<file path="config.mk">
export PLATFORM = ihp-sg13g2
export DESIGN_NAME = gated_word_sender
export DESIGN_NICKNAME = d
export VERILOG_FILES = /design/src/rtl/gated_word_sender_pkg.sv /design/src/rtl/gated_word_sender_sync_fifo.sv /design/src/rtl/gated_word_sender.sv
export SDC_FILE = /design/constraint.sdc
export NUM_CORES = 1
export LEC_CHECK = 0
export BUFFER_PORTS_ARGS = -buffer_cell sg13g2_buf_4
export CAP_MARGIN = 20
export CORE_UTILIZATION = 63
export CTS_BUF_LIST = sg13g2_buf_8
export DETAILED_ROUTE_END_ITERATION = 16
export MAX_ROUTING_LAYER = Metal4
export PLACE_DENSITY = 0.88
export REMOVE_ABC_BUFFERS = 1
export SYNTH_ARGS = -nofsm -noshare
export SYNTH_HDL_FRONTEND = slang
export SYNTH_HIERARCHICAL = 1
export SYNTH_SLANG_ARGS = --single-unit
</file>
<file path="constraint.sdc">
create_clock -name CLK -period 2.8 [get_ports CLK]
set_clock_uncertainty 0.1 [all_clocks]
set_input_delay 0.56 -clock CLK [delete_from_list [all_inputs] [get_ports CLK]]
set_output_delay 0.56 -clock CLK [all_outputs]
set_load 0.005 [all_outputs]
</file>
<file path="src/rtl/gated_word_sender_pkg.sv">
// Shared types and defaults for the gated word sender and its FIFO.
// State names carry an S_ prefix so they never collide with the GAP parameter.
package gated_word_pkg;

   localparam int DEF_WIDTH = 4;
   localparam int DEF_DEPTH = 4;
   localparam int DEF_GAP   = 2;
   localparam int GAP_CNT_W = 4;

   typedef enum logic {
      S_IDLE,
      S_GAP
   } gw_state_t;

endpackage

</file>
<file path="src/rtl/gated_word_sender_sync_fifo.sv">
// Small synchronous FIFO: power-of-two storage, wrapping pointers and a separate occupancy counter.
module sync_fifo
   import gated_word_pkg::*;
#(
   parameter int WIDTH = DEF_WIDTH,
   parameter int DEPTH = DEF_DEPTH
) (
   input  logic                     CLK,
   input  logic                     RESETN,
   input  logic                     push,
   input  logic [WIDTH-1:0]         push_data,
   input  logic                     pop,
   output logic [WIDTH-1:0]         head,
   output logic [$clog2(DEPTH):0]   count
);

   localparam int PW = $clog2(DEPTH);

   logic [WIDTH-1:0] mem [DEPTH];
   logic [PW-1:0]    wr_ptr;
   logic [PW-1:0]    rd_ptr;

   // Pointers wrap on their own; count tracks occupancy so full and empty stay distinct.
   always_ff @(posedge CLK or negedge RESETN) begin
      if (!RESETN) begin
         wr_ptr <= '0;
         rd_ptr <= '0;
         count  <= '0;
      end else begin
         if (push) begin
            wr_ptr <= wr_ptr + 1'b1;
         end
         if (pop) begin
            rd_ptr <= rd_ptr + 1'b1;
         end
         if (push && !pop) begin
            count <= count + 1'b1;
         end else if (pop && !push) begin
            count <= count - 1'b1;
         end
      end
   end

   always_ff @(posedge CLK) begin
      if (push) begin
         mem[wr_ptr] <= push_data;
      end
   end

   assign head = mem[rd_ptr];

endmodule

</file>
<file path="src/rtl/gated_word_sender.sv">
// Replays buffered words onto a parallel bus, one capture strobe per word, spaced by a fixed idle gap.
module gated_word_sender
   import gated_word_pkg::*;
#(
   parameter int WIDTH = DEF_WIDTH,
   parameter int DEPTH = DEF_DEPTH,
   parameter int GAP   = DEF_GAP
) (
   input  logic                     CLK,
   input  logic                     RESETN,
   input  logic [WIDTH-1:0]         I,
   input  logic                     I_VALID,
   output logic                     I_READY,
   output logic [WIDTH-1:0]         O,
   output logic                     O_EN,
   output logic [$clog2(DEPTH):0]   COUNT,
   output logic                     BUSY
);

   localparam int                   CW         = $clog2(DEPTH) + 1;
   localparam logic [CW-1:0]        FULL_COUNT = CW'(DEPTH);
   localparam logic [GAP_CNT_W-1:0] GAP_LOAD   = GAP_CNT_W'(GAP);
   localparam logic [GAP_CNT_W-1:0] GAP_LAST   = GAP_CNT_W'(1);

   gw_state_t            state;
   gw_state_t            state_nxt;
   logic [GAP_CNT_W-1:0] gap_cnt;
   logic [GAP_CNT_W-1:0] gap_cnt_nxt;
   logic [WIDTH-1:0]     o_nxt;
   logic                 o_en_nxt;
   logic                 push;
   logic                 pop;
   logic [WIDTH-1:0]     head;
   logic [CW-1:0]        count;

   // Readiness looks only at registered occupancy, so a full FIFO refuses even while popping.
   assign I_READY = (count != FULL_COUNT);
   assign push    = I_VALID && I_READY;
   assign COUNT   = count;
   assign BUSY    = (count != '0) || (state != S_IDLE) || O_EN;

   sync_fifo #(
      .WIDTH (WIDTH),
      .DEPTH (DEPTH)
   ) u_fifo (
      .CLK       (CLK),
      .RESETN    (RESETN),
      .push      (push),
      .push_data (I),
      .pop       (pop),
      .head      (head),
      .count     (count)
   );

   always_ff @(posedge CLK or negedge RESETN) begin
      if (!RESETN) begin
         state   <= S_IDLE;
         gap_cnt <= '0;
         O       <= '0;
         O_EN    <= 1'b0;
      end else begin
         state   <= state_nxt;
         gap_cnt <= gap_cnt_nxt;
         O       <= o_nxt;
         O_EN    <= o_en_nxt;
      end
   end

   // A strobe only launches from IDLE; O is reloaded solely on strobe edges and otherwise holds.
   always_comb begin
      state_nxt   = state;
      gap_cnt_nxt = gap_cnt;
      o_nxt       = O;
      o_en_nxt    = 1'b0;
      pop         = 1'b0;
      case (state)
         S_IDLE: begin
            if (count != '0) begin
               pop      = 1'b1;
               o_nxt    = head;
               o_en_nxt = 1'b1;
               if (GAP > 0) begin
                  gap_cnt_nxt = GAP_LOAD;
                  state_nxt   = S_GAP;
               end
            end
         end
         S_GAP: begin
            gap_cnt_nxt = gap_cnt - 1'b1;
            if (gap_cnt == GAP_LAST) begin
               state_nxt = S_IDLE;
            end
         end
         default: begin
            state_nxt = S_IDLE;
         end
      endcase
   end

endmodule

</file>
==> results of run 1 <==
-- routing by layer --
layer   part of all wire [%]  vias up
Metal1                     -      480
Metal2                    61      431
Metal3                    38       11
Metal4                   1.0        0
Metal5                     0        -
-- state kept, by name (all words and copies together), names as in the netlist --
register       flops
O                  4
state              1
O_EN               1
u_fifo/count       3
u_fifo/mem        16
u_fifo/wr_ptr      2
u_fifo/rd_ptr      2
gap_cnt            4
-- cell usage after synthesis --
cell type	number	area (sq um)
a22oi_1	3	32.5
nor2_1	4	29.0
nor4_2	1	21.8
and2_1	2	18.1
nand2b_1	3	27.2
inv_1	3	16.3
dfrbpq_1	33	1620
mux2_2	1	20.0
nand3_1	1	9.07
a21oi_2	1	14.5
nand2_1	4	29.0
nor3_2	1	16.3
a21oi_1	1	9.07
xnor2_1	4	58.1
buf_2	1	9.07
nor2_2	1	10.9
mux2_1	21	381
o21ai_1	2	18.1
xor2_1	3	43.5
mux4_1	4	152
a21o_1	2	25.4
nor2b_1	3	27.2
buf_8	1	23.6
tiehi	1	7.26
nor3_1	3	27.2
nand3b_1	1	12.7
-- power by group through the flow --
stage | logic [mW] | clock network (mW) | registers, mW
floorplan | 0.334 | 0 | 1.08
global placement | 0.459 | 0 | 1.10
detailed placement | 0.472 | 0 | 1.11
CTS | 0.492 | 0.383 | 1.12
global route | 0.529 | 0.405 | 1.14
finish | 0.491 | 0.378 | 1.12
-- cells by family after synthesis --
family	count (synthesis)	synth area share [%]
AND/OR/NAND/NOR	24	8.61
multiplexers	26	20.8
flip-flops	33	60.9
other	1	0.273
AO/OA/AOI/OAI	9	3.75
buffers and inverters	5	1.84
XOR/XNOR	7	3.83
-- final cells by class --
type | instances | area (sq um)
repair buffers | 20 | 261
multi-input cells | 66 | 983
fillers | 131 | 646
inverters | 3 | 16.3
clock inverters | 7 | 38.1
flip-flops and latches | 33 | 1620
clock buffers | 9 | 212
tie cells | 16 | 116
-- through the flow --
stage / total power [mW] / utilization (%) / area [sq um] / hold WS (ns) / setup WS, ns
final: 1.99 / 83.4 / 3240 / 0.219 / 1.22
after detailed placement: 1.59 / 77.0 / 2990 / 0.212 / 1.27
after global routing: 2.07 / 83.4 / 3240 / 0.230 / 1.16
after global placement: 1.56 / 77.0 / 2990 / 0.208 / 1.32
after floorplan: 1.41 / - / 2730 / 0.194 / 1.48
after CTS: 1.99 / 83.4 / 3240 / 0.220 / 1.22
-- cells in the final DEF (no fill, tap or decap), drive strengths merged, types with 2 or more instances in the layout --
master	n
dfrbpq	33
buf	29
mux2	22
tiehi	16
inv	10
nor2	5
nand2	4
mux4	4
xnor2	4
nor3	4
nand2b	3
a22oi	3
nor2b	3
xor2	3
and2	2
a21o	2
o21ai	2
a21oi	2
-- worst paths after layout --
| kind | from | end | slack [ns] | cells after the start |
|---|---|---|---|---|
| worst min register to register | u_fifo/mem[2][1]$_DFFE_PP_ | u_fifo/mem[2][1]$_DFFE_PP_ | 0.22 | 1 |
| worst max-delay path | u_fifo/count[0]$_DFFE_PN0P_ | BUSY | 1.22 | 3 |
| max in group asynchronous | RESETN | state$_DFF_PN0_ | 1.59 | 3 |
| min in group asynchronous | RESETN | u_fifo/count[1]$_DFFE_PN0P_ | 0.48 | 1 |
| worst min-delay path | u_fifo/mem[2][1]$_DFFE_PP_ | u_fifo/mem[2][1]$_DFFE_PP_ | 0.22 | 1 |
| worst max register to register | u_fifo/count[0]$_DFFE_PN0P_ | u_fifo/mem[0][1]$_DFFE_PP_ | 1.43 | 6 |
==> flow_summary_export.csv, run 1 <==
group,metric,value,unit
cells_and_area,diodes,0,
drt,wl,4.25,mm
cts,root_buffer,"buf_8",
job,maxCapViolations,0,
setup_path,cp_data_arrival_time,0.92,ns
placed_design,io_buffer_count,16,
setup_path,path_buf_inv,1,
min_path,hold_class,"register to register",
timing,drv_fanout,0,
cts,clock_sinks,33,
placed_design,dp.cells,138,
floorplanning,taps,0,
global_routing,grt_pass1_wl,6.78,mm
power,switching_share,22.8,%
floorplanning,pin_count,17,
global_routing,antenna_found_initial,0,
global_routing,use_metal3,9.16,%
floorplanning,die_area,9990,sq um
global_routing,grt_pass1_vias,1006,
cts,htree_levels,3,
yosys,synthCells,105,
global_routing,gr-total-overflow,0,
drt,drt-metal2-wl,2.58,mm
setup_path,crit_chain,"nor4_2 > nand2b_1 > buf_4",
drt,drt-initial-drc-count,31,
timing,drv_slew,0,
global_routing,metal4_usage,0,%
floorplanning,core_area,3890,sq um
setup_path,path_max_fanout,7,
setup_path,cpMaxStageDelayCell,"nor4_2",
drt,vias,922,
timing,period_needed,1.58,ns
drt,wl_per_cell,27.6,um
floorplanning,start_util,68.3,%
setup_path,crit_path_max_incr_delay,0.31,ns
drt,metal3_length,1.63,mm
global_routing,grt_max_degree,9,
yosys,yosys_warnings,4,
power,peakVddDrop,3.91,mV
timing,setup_violations,0,
status,status,"completed",
timing,max_freq,633,MHz
timing,fin_tns_setup,0,ns
global_routing,top_usage_layer,"Metal2",
timing,rsz0062_at_grt,"no",
setup_path,cp_top_family,"simple AND/OR/NAND/NOR gates",
cts,clk_latency,0.16,ns
drt,routed_via_density,5.99,
cts,path_clk_slew,0.03,ns
yosys,syn_avg_cell_area,25.3,sq um
power,p_int,1.53,mW
power,power.share.combinational,24.7,%
yosys,synth_area,2660,sq um
timing,period_share,56.4,%
power,clkPwrFrac,19.0,%
floorplanning,row_count,16,
timing,timing.final.hold_violations,0,
setup_path,cp.required,2.14,ns
power,p_leak,67.9,nW
cts,cts_hold_buf,0,
drt,antenna_left,0,
setup_path,endpoint_kind,"output port",
drt,drtPass1Iterations,4,
cts,clk_path_buf_depth,2,
cts,cts_tree,"done",
cells_and_area,fin_cells,154,
cells_and_area,area_growth_syn_to_layout,22.1,%
cts,cts_resized,0,
floorplanning,die_w,99.9,um
power,power.density,612,nW/um^2
power,p_sw,0.452,mW
cells_and_area,drive_gt1_share,19.5,%
setup_path,crit_type,"register to output port",
global_routing,grt_usage,9.25,%
power,pwr-share-seq,56.3,%
yosys,synthDistinctLibCells,26,
timing,tightestPinTransition,0.293,ns
placed_design,place_congestion,0.560,
drt,drc,0,
global_routing,metal2_usage,18.6,%
placed_design,hpwl,2.84,mm
timing,slew_headroom,88.3,%
yosys,synth_sequential_area_ratio,60.9,%
yosys,ys_seq_elements,33,
setup_path,startpoint_type,"register",
floorplanning,die_h,99.9,um
cells_and_area,nets,156,
cts,postCtsSetupBuffers,0,
drt,routed-wl-metal4,43,um
cts,numCtsBuffers,9,
(Power assumes the default switching activity.)
==> run 2, diff against run 1 <==
CORE_ASPECT_RATIO = 0.9   (was default)
CORE_UTILIZATION = 53   (was 63)
PLACE_DENSITY = 0.79   (was 0.88)
clock period = 1.35 ns   (was 2.8 ns; I/O delays follow)
==> run 2 against run 1 <==
  * Critical path type is now register to register
  * Sequential share of layout area down 0.55 points
  * Total power grew 100%
  * Clock-buffer cell count stayed put
  * Critical endpoint is now u_fifo/mem[0][0]$_DFFE_PP_
  * Design area increased by 1.1%
  * Largest cell class unchanged
  * Clock power is 110% higher
  * Die area up 12%
  * Global-route usage is 1.9 points lower
  * Cell count rose by 3.2%
  * First-iteration DRC count increased by 84%
  * Sequential cell count did not move
  * Worst setup slack worse by 1.1 ns
  * Routed wire length fell by 14%
==> flow_summary_export.csv, run 2 (synthesized netlist as in run 1, its figures left out) <==
group,metric,value,unit
timing,slew_headroom,90.0,%
placed_design,dp.cells,143,
timing,fin_tns_setup,0,ns
power,power.density,1240,nW/um^2
timing,rsz0062_at_grt,"no",
timing,setup_violations,0,
setup_path,startpoint_type,"register",
cts,htree_levels,3,
cts,cts_hold_buf,0,
floorplanning,taps,0,
setup_path,path_max_fanout,7,
status,status,"completed",
setup_path,crit_path_max_incr_delay,0.22,ns
setup_path,r2r-start,"u_fifo/count[0]$_DFFE_PN0P_",
cts,path_clk_slew,0.02,ns
global_routing,use_metal3,8.90,%
global_routing,grt_usage,7.32,%
global_routing,grt_max_degree,9,
timing,tightestPinTransition,0.250,ns
timing,period_needed,1.19,ns
setup_path,cpMaxStageDelayCell,"nor3_2",
placed_design,place_congestion,0.565,
cts,clock_sinks,33,
setup_path,r2r-end,"u_fifo/mem[0][0]$_DFFE_PP_",
cts,numCtsBuffers,9,
cts,clk_latency,0.16,ns
global_routing,top_usage_layer,"Metal2",
cells_and_area,layout_common_cells,"dfrbpq_1 (33), mux2_1 (21), buf_4 (16), tiehi (16), inv_1 (10)",
cells_and_area,mostFrequentLayoutCell,"dfrbpq_1",
global_routing,grt_pass1_wl,6.26,mm
setup_path,endpoint_kind,"register",
cells_and_area,drive_gt1_share,18.9,%
power,p_leak,118,nW
setup_path,cp_data_arrival_time,1.14,ns
floorplanning,row_count,17,
drt,routed_via_density,5.58,
min_path,hold_class,"input pin to async pin",
cells_and_area,area_growth_syn_to_layout,23.5,%
timing,timing.final.hold_violations,0,
drt,vias,887,
power,finalPower,4.06,mW
drt,antenna_left,0,
drt,wl,3.64,mm
global_routing,grt_pass1_vias,1025,
setup_path,reg2reg_slack,0.16,ns
setup_path,cp_top_family,"simple AND/OR/NAND/NOR gates",
cts,cts_tree,"done",
cts,clk_path_buf_depth,2,
global_routing,metal2_usage,12.5,%
cells_and_area,reg.largest.list,"u_fifo/mem (16), O (4), gap_cnt (4)",
cells_and_area,nets,161,
timing,drv_slew,0,
placed_design,io_buffer_count,16,
floorplanning,die_w,110,um
setup_path,cp.required,1.29,ns
drt,drtPass1Iterations,4,
cells_and_area,largest_reg_flops,16,
placed_design,hpwl,2.71,mm
cts,root_buffer,"buf_8",
drt,drc,0,
timing,drv_fanout,0,
timing,period_share,88.5,%
cells_and_area,n_fill_cell,205,
global_routing,gr-total-overflow,0,
power,peakVddDrop,8.20,mV
floorplanning,die_area,11200,sq um
global_routing,antenna_found_initial,0,
setup_path,crit_type,"register to register",
global_routing,metal4_usage,0,%
floorplanning,die_h,102,um
cells_and_area,top_register,"u_fifo/mem",
cells_and_area,fin_cells,159,
job,maxCapViolations,0,
cts,postCtsSetupBuffers,0,
timing,max_freq,837,MHz
drt,wl_per_cell,22.9,um
cells_and_area,diodes,0,
floorplanning,pin_count,17,
setup_path,path_buf_inv,1,
drt,drt-initial-drc-count,57,
floorplanning,start_util,55.9,%
floorplanning,core_area,4750,sq um
cts,cts_resized,0,
setup_path,reg2reg_depth,6,
setup_path,crit_chain,"nor2_1 > nand2_1 > and2_1 > inv_1 > nor3_2 > mux2_1",
[run 2: cell types whose count changed in the layout (fill, tap and decap cells not counted), sizes merged]
cell,delta
buf,+5
[run 2: power breakdown]
part	internal, mW	switching [mW]
logic	0.679	0.333
registers	2.01	0.254
clock network	0.504	0.280
[run 2: metal layers]
metal | wire length [um] | vias to the layer above | part of all wire, %
Metal1 | - | 491 | -
Metal2 | 1930 | 391 | 53
Metal3 | 1700 | 5 | 47
Metal4 | 9 | 0 | 0.25
Metal5 | 0 | - | 0
[run 2: worst max-delay path by stage]
| stage | start | end | depth (start not counted) |
|---|---|---|---|
| 2_1_floorplan | u_fifo/count[0]$_DFFE_PN0P_ | u_fifo/mem[0][0]$_DFFE_PP_ | 6 |
| 3_3_place_gp | I_VALID | u_fifo/mem[0][2]$_DFFE_PP_ | 5 |
| 3_5_place_dp | I_VALID | u_fifo/mem[0][0]$_DFFE_PP_ | 5 |
| 4_1_cts | u_fifo/count[0]$_DFFE_PN0P_ | BUSY | 4 |
| 5_1_grt | u_fifo/count[2]$_DFFE_PN0P_ | u_fifo/mem[0][0]$_DFFE_PP_ | 5 |
| 6_report | u_fifo/count[0]$_DFFE_PN0P_ | u_fifo/mem[0][0]$_DFFE_PP_ | 6 |
[run 2: through the flow]
step	cell area (sq um)	setup WS [ns]	util, %	hold WS [ns]
floorplan	2730	0.191	-	0.194
detailed placement	3030	0.139	63.8	0.212
CTS	3280	0.160	69.1	0.179
global placement	3030	0.129	63.8	0.209
global route	3280	0.0812	69.1	0.169
finish	3280	0.156	69.1	0.187
[run 2: final cells by class]
class                      count  area, sq um  share of cell area [%]
sequential                    33         1620                    49.3
multi-input combinational     66          983                    30.0
timing repair buffer          25          298                    9.07
clock buffer                   9          212                    6.47
tie                           16          116                    3.54
clock inverter                 7         38.1                    1.16
inverter                       3         16.3                   0.498
==> run 3, diff against run 2 <==
ABC_AREA = 1   (was default)
MAX_ROUTING_LAYER = default   (was Metal4)
==> run 3 against run 2 <==
  * Synthesized area grew 3.1%
  * Core utilization decreased by 0.38 points
  * Critical path depth fell by 1
  * Maximum frequency down 1.7%
  * Sequential share of layout area fell by 0.67 points
  * Clock power is 0.5% higher
  * Sequential cell count unchanged
  * Cell count grew 35%
  * Combinational power decreased by 7%
  * Largest power group unchanged
  * Total power down 3.2%
  * Synthesized cell count grew 58%
  * Clock-buffer cell count stayed put
==> flow_summary_export.csv, run 3 <==
group,metric,value,unit
power,peakVddDrop,16.0,mV
timing,rsz0062_at_grt,"no",
cells_and_area,area_growth_syn_to_layout,21.4,%
yosys,synthTopCellsByCount,"nand2_1 (43), dfrbpq_1 (33), o21ai_1 (23)",
floorplanning,row_count,17,
setup_path,endpoint_kind,"output port",
drt,drt-initial-drc-count,78,
yosys,synth_area_leaders,"dfrbpq_1 (59%), nand2_1 (11%), o21ai_1 (7.6%)",
yosys,yosys.area_share.simple,19.1,%
cts,cts_tree,"done",
timing,slew_headroom,91.1,%
drt,drc,0,
setup_path,cp.required,0.98,ns
yosys,synth-xor-area-share,3.18,%
cts,clock_sinks,33,
cells_and_area,nets,217,
power,power.density,1180,nW/um^2
global_routing,grt_usage,5.89,%
power,p_leak,115,nW
yosys,synth_top_area_share,59.0,%
cts,htree_levels,3,
global_routing,grt_pass1_wl,7.19,mm
cells_and_area,n_fill_cell,240,
drt,vias,1164,
drt,wl,4.20,mm
timing,period_needed,1.22,ns
timing,drv_fanout,0,
yosys,synth_compound_area_share,12.5,%
setup_path,path_max_fanout,7,
power,finalPower,3.93,mW
cells_and_area,mostFrequentLayoutCell,"nand2_1",
drt,antenna_left,0,
global_routing,grt_max_degree,9,
cells_and_area,reg.largest.list,"u_fifo/mem (16), O (4), gap_cnt (4)",
timing,period_share,90.0,%
drt,wl_per_cell,19.5,um
drt,drtPass1Iterations,4,
cells_and_area,multi_input_area,956,sq um
cts,numCtsBuffers,9,
yosys,yosys_warnings,4,
cells_and_area,regArea,1620,sq um
timing,fin_tns_setup,0,ns
yosys,synthDistinctLibCells,22,
drt,routed_via_density,5.41,
placed_design,place_congestion,0.453,
floorplanning,taps,0,
cts,postCtsSetupBuffers,0,
timing,max_freq,823,MHz
yosys,yosys-mux-area-fraction,0,%
global_routing,grt_pass1_vias,1231,
floorplanning,core_area,4840,sq um
setup_path,crit_type,"register to output port",
cells_and_area,largest_reg_flops,16,
timing,timing.final.hold_violations,0,
placed_design,io_buffer_count,16,
global_routing,gr-total-overflow,0,
floorplanning,die_h,103,um
timing,drv_slew,0,
placed_design,hpwl,3.23,mm
cts,clk_latency,0.17,ns
floorplanning,pin_count,17,
yosys,synth_area,2740,sq um
cells_and_area,top_register,"u_fifo/mem",
yosys,ys_seq_elements,33,
timing,tightestPinTransition,0.223,ns
floorplanning,die_area,11400,sq um
setup_path,startpoint_type,"register",
floorplanning,die_w,111,um
yosys,synth_sequential_area_ratio,59.0,%
cts,root_buffer,"buf_8",
job,maxCapViolations,0,
timing,setup_violations,0,
min_path,hold_class,"register to register",
yosys,synthCells,166,
cts,path_clk_slew,0.03,ns
yosys,ys.flop_type,"dfrbpq_1",
cells_and_area,diodes,0,
yosys,syn_avg_cell_area,16.5,sq um
global_routing,antenna_found_initial,0,
cells_and_area,drive_gt1_share,16.3,%
cts,clk_path_buf_depth,2,
setup_path,cp_data_arrival_time,0.85,ns
timing,fin_hold_ws,0.187,ns
floorplanning,start_util,56.6,%
status,status,"completed",
cells_and_area,layout_common_cells,"nand2_1 (43), dfrbpq_1 (33), inv_1 (24), o21ai_1 (23)",
yosys,yosys.area.top_type,"dfrbpq_1",
yosys,synth_comb_area_leader,"simple AND/OR/NAND/NOR gates",
yosys,synth_most_common_cell,"nand2_1",
-- run 3: worst max-delay path: stages (launching register included) --
cell and delay, ns:
dfrbpq_1 0.24, nor2_2 0.10, nand2_2 0.07, nor2_1 0.11, nand2b_1 0.08, buf_4 0.08
-- run 3: cells by family (layout without fill, tap and decap cells) --
group                     Yosys count  in the layout
AOI/OAI and AO/OA                  37             37
xor gates and xnor gates            6              6
buffers and inverters              23             57
DFF                                33             33
other                               1             16
and+or+nand+nor                    66             66
-- run 3: cell type report --
class | count | area share [%]
flip-flops and latches | 33 | 48.6
multi-input cells | 109 | 28.8
repair buffers | 22 | 8.29
clock buffers | 9 | 6.38
tie cells | 16 | 3.49
inverters | 19 | 3.33
clock inverters | 7 | 1.15
-- run 3: through the flow --
stage | util (%) | cell area [sq um] | instances | worst slack [ns]
2_1_floorplan | - | 2800 | 177 | 0.210
3_3_place_gp | 63.5 | 3070 | 199 | 0.198
3_5_place_dp | 63.5 | 3070 | 199 | 0.131
4_1_cts | 68.6 | 3320 | 215 | 0.124
5_1_grt | 68.7 | 3330 | 215 | 0.0370
6_report | 68.7 | 3330 | 215 | 0.135
-- run 3: power by group --
group	internal [mW]	switching, mW
Clock	0.504	0.284
Combinational	0.431	0.513
Sequential	1.97	0.225
Total	2.91	1.02
-- run 3: worst paths after layout --
| kind | startpoint | end | slack [ns] | cells after the start |
|---|---|---|---|---|
| worst max register to register | u_fifo/count[0]$_DFFE_PN0P_ | u_fifo/mem[0][3]$_DFFE_PP_ | 0.16 | 7 |
| worst min-delay path | O[0]$_DFFE_PN0P_ | O[0]$_DFFE_PN0P_ | 0.19 | 2 |
| worst max-delay path | u_fifo/count[0]$_DFFE_PN0P_ | BUSY | 0.13 | 5 |
| min in group asynchronous | RESETN | u_fifo/count[0]$_DFFE_PN0P_ | 0.21 | 1 |
| max in group asynchronous | RESETN | O[0]$_DFFE_PN0P_ | 0.65 | 2 |
| worst min register to register | O[0]$_DFFE_PN0P_ | O[0]$_DFFE_PN0P_ | 0.19 | 2 |
-- run 3: metal layers --
layer	vias up	wire length (um)	global-route usage, %
Metal3	14	1700	8.76
Metal4	0	84	0.168
Metal2	516	2420	15.5
Metal5	-	0	0
Metal1	634	-	-
-- run 3: timing repair --
item | in CTS | in global routing
hold buffers | 0 | 0
setup endpoints to repair | 0 | 3
resized for setup | 0 | 1
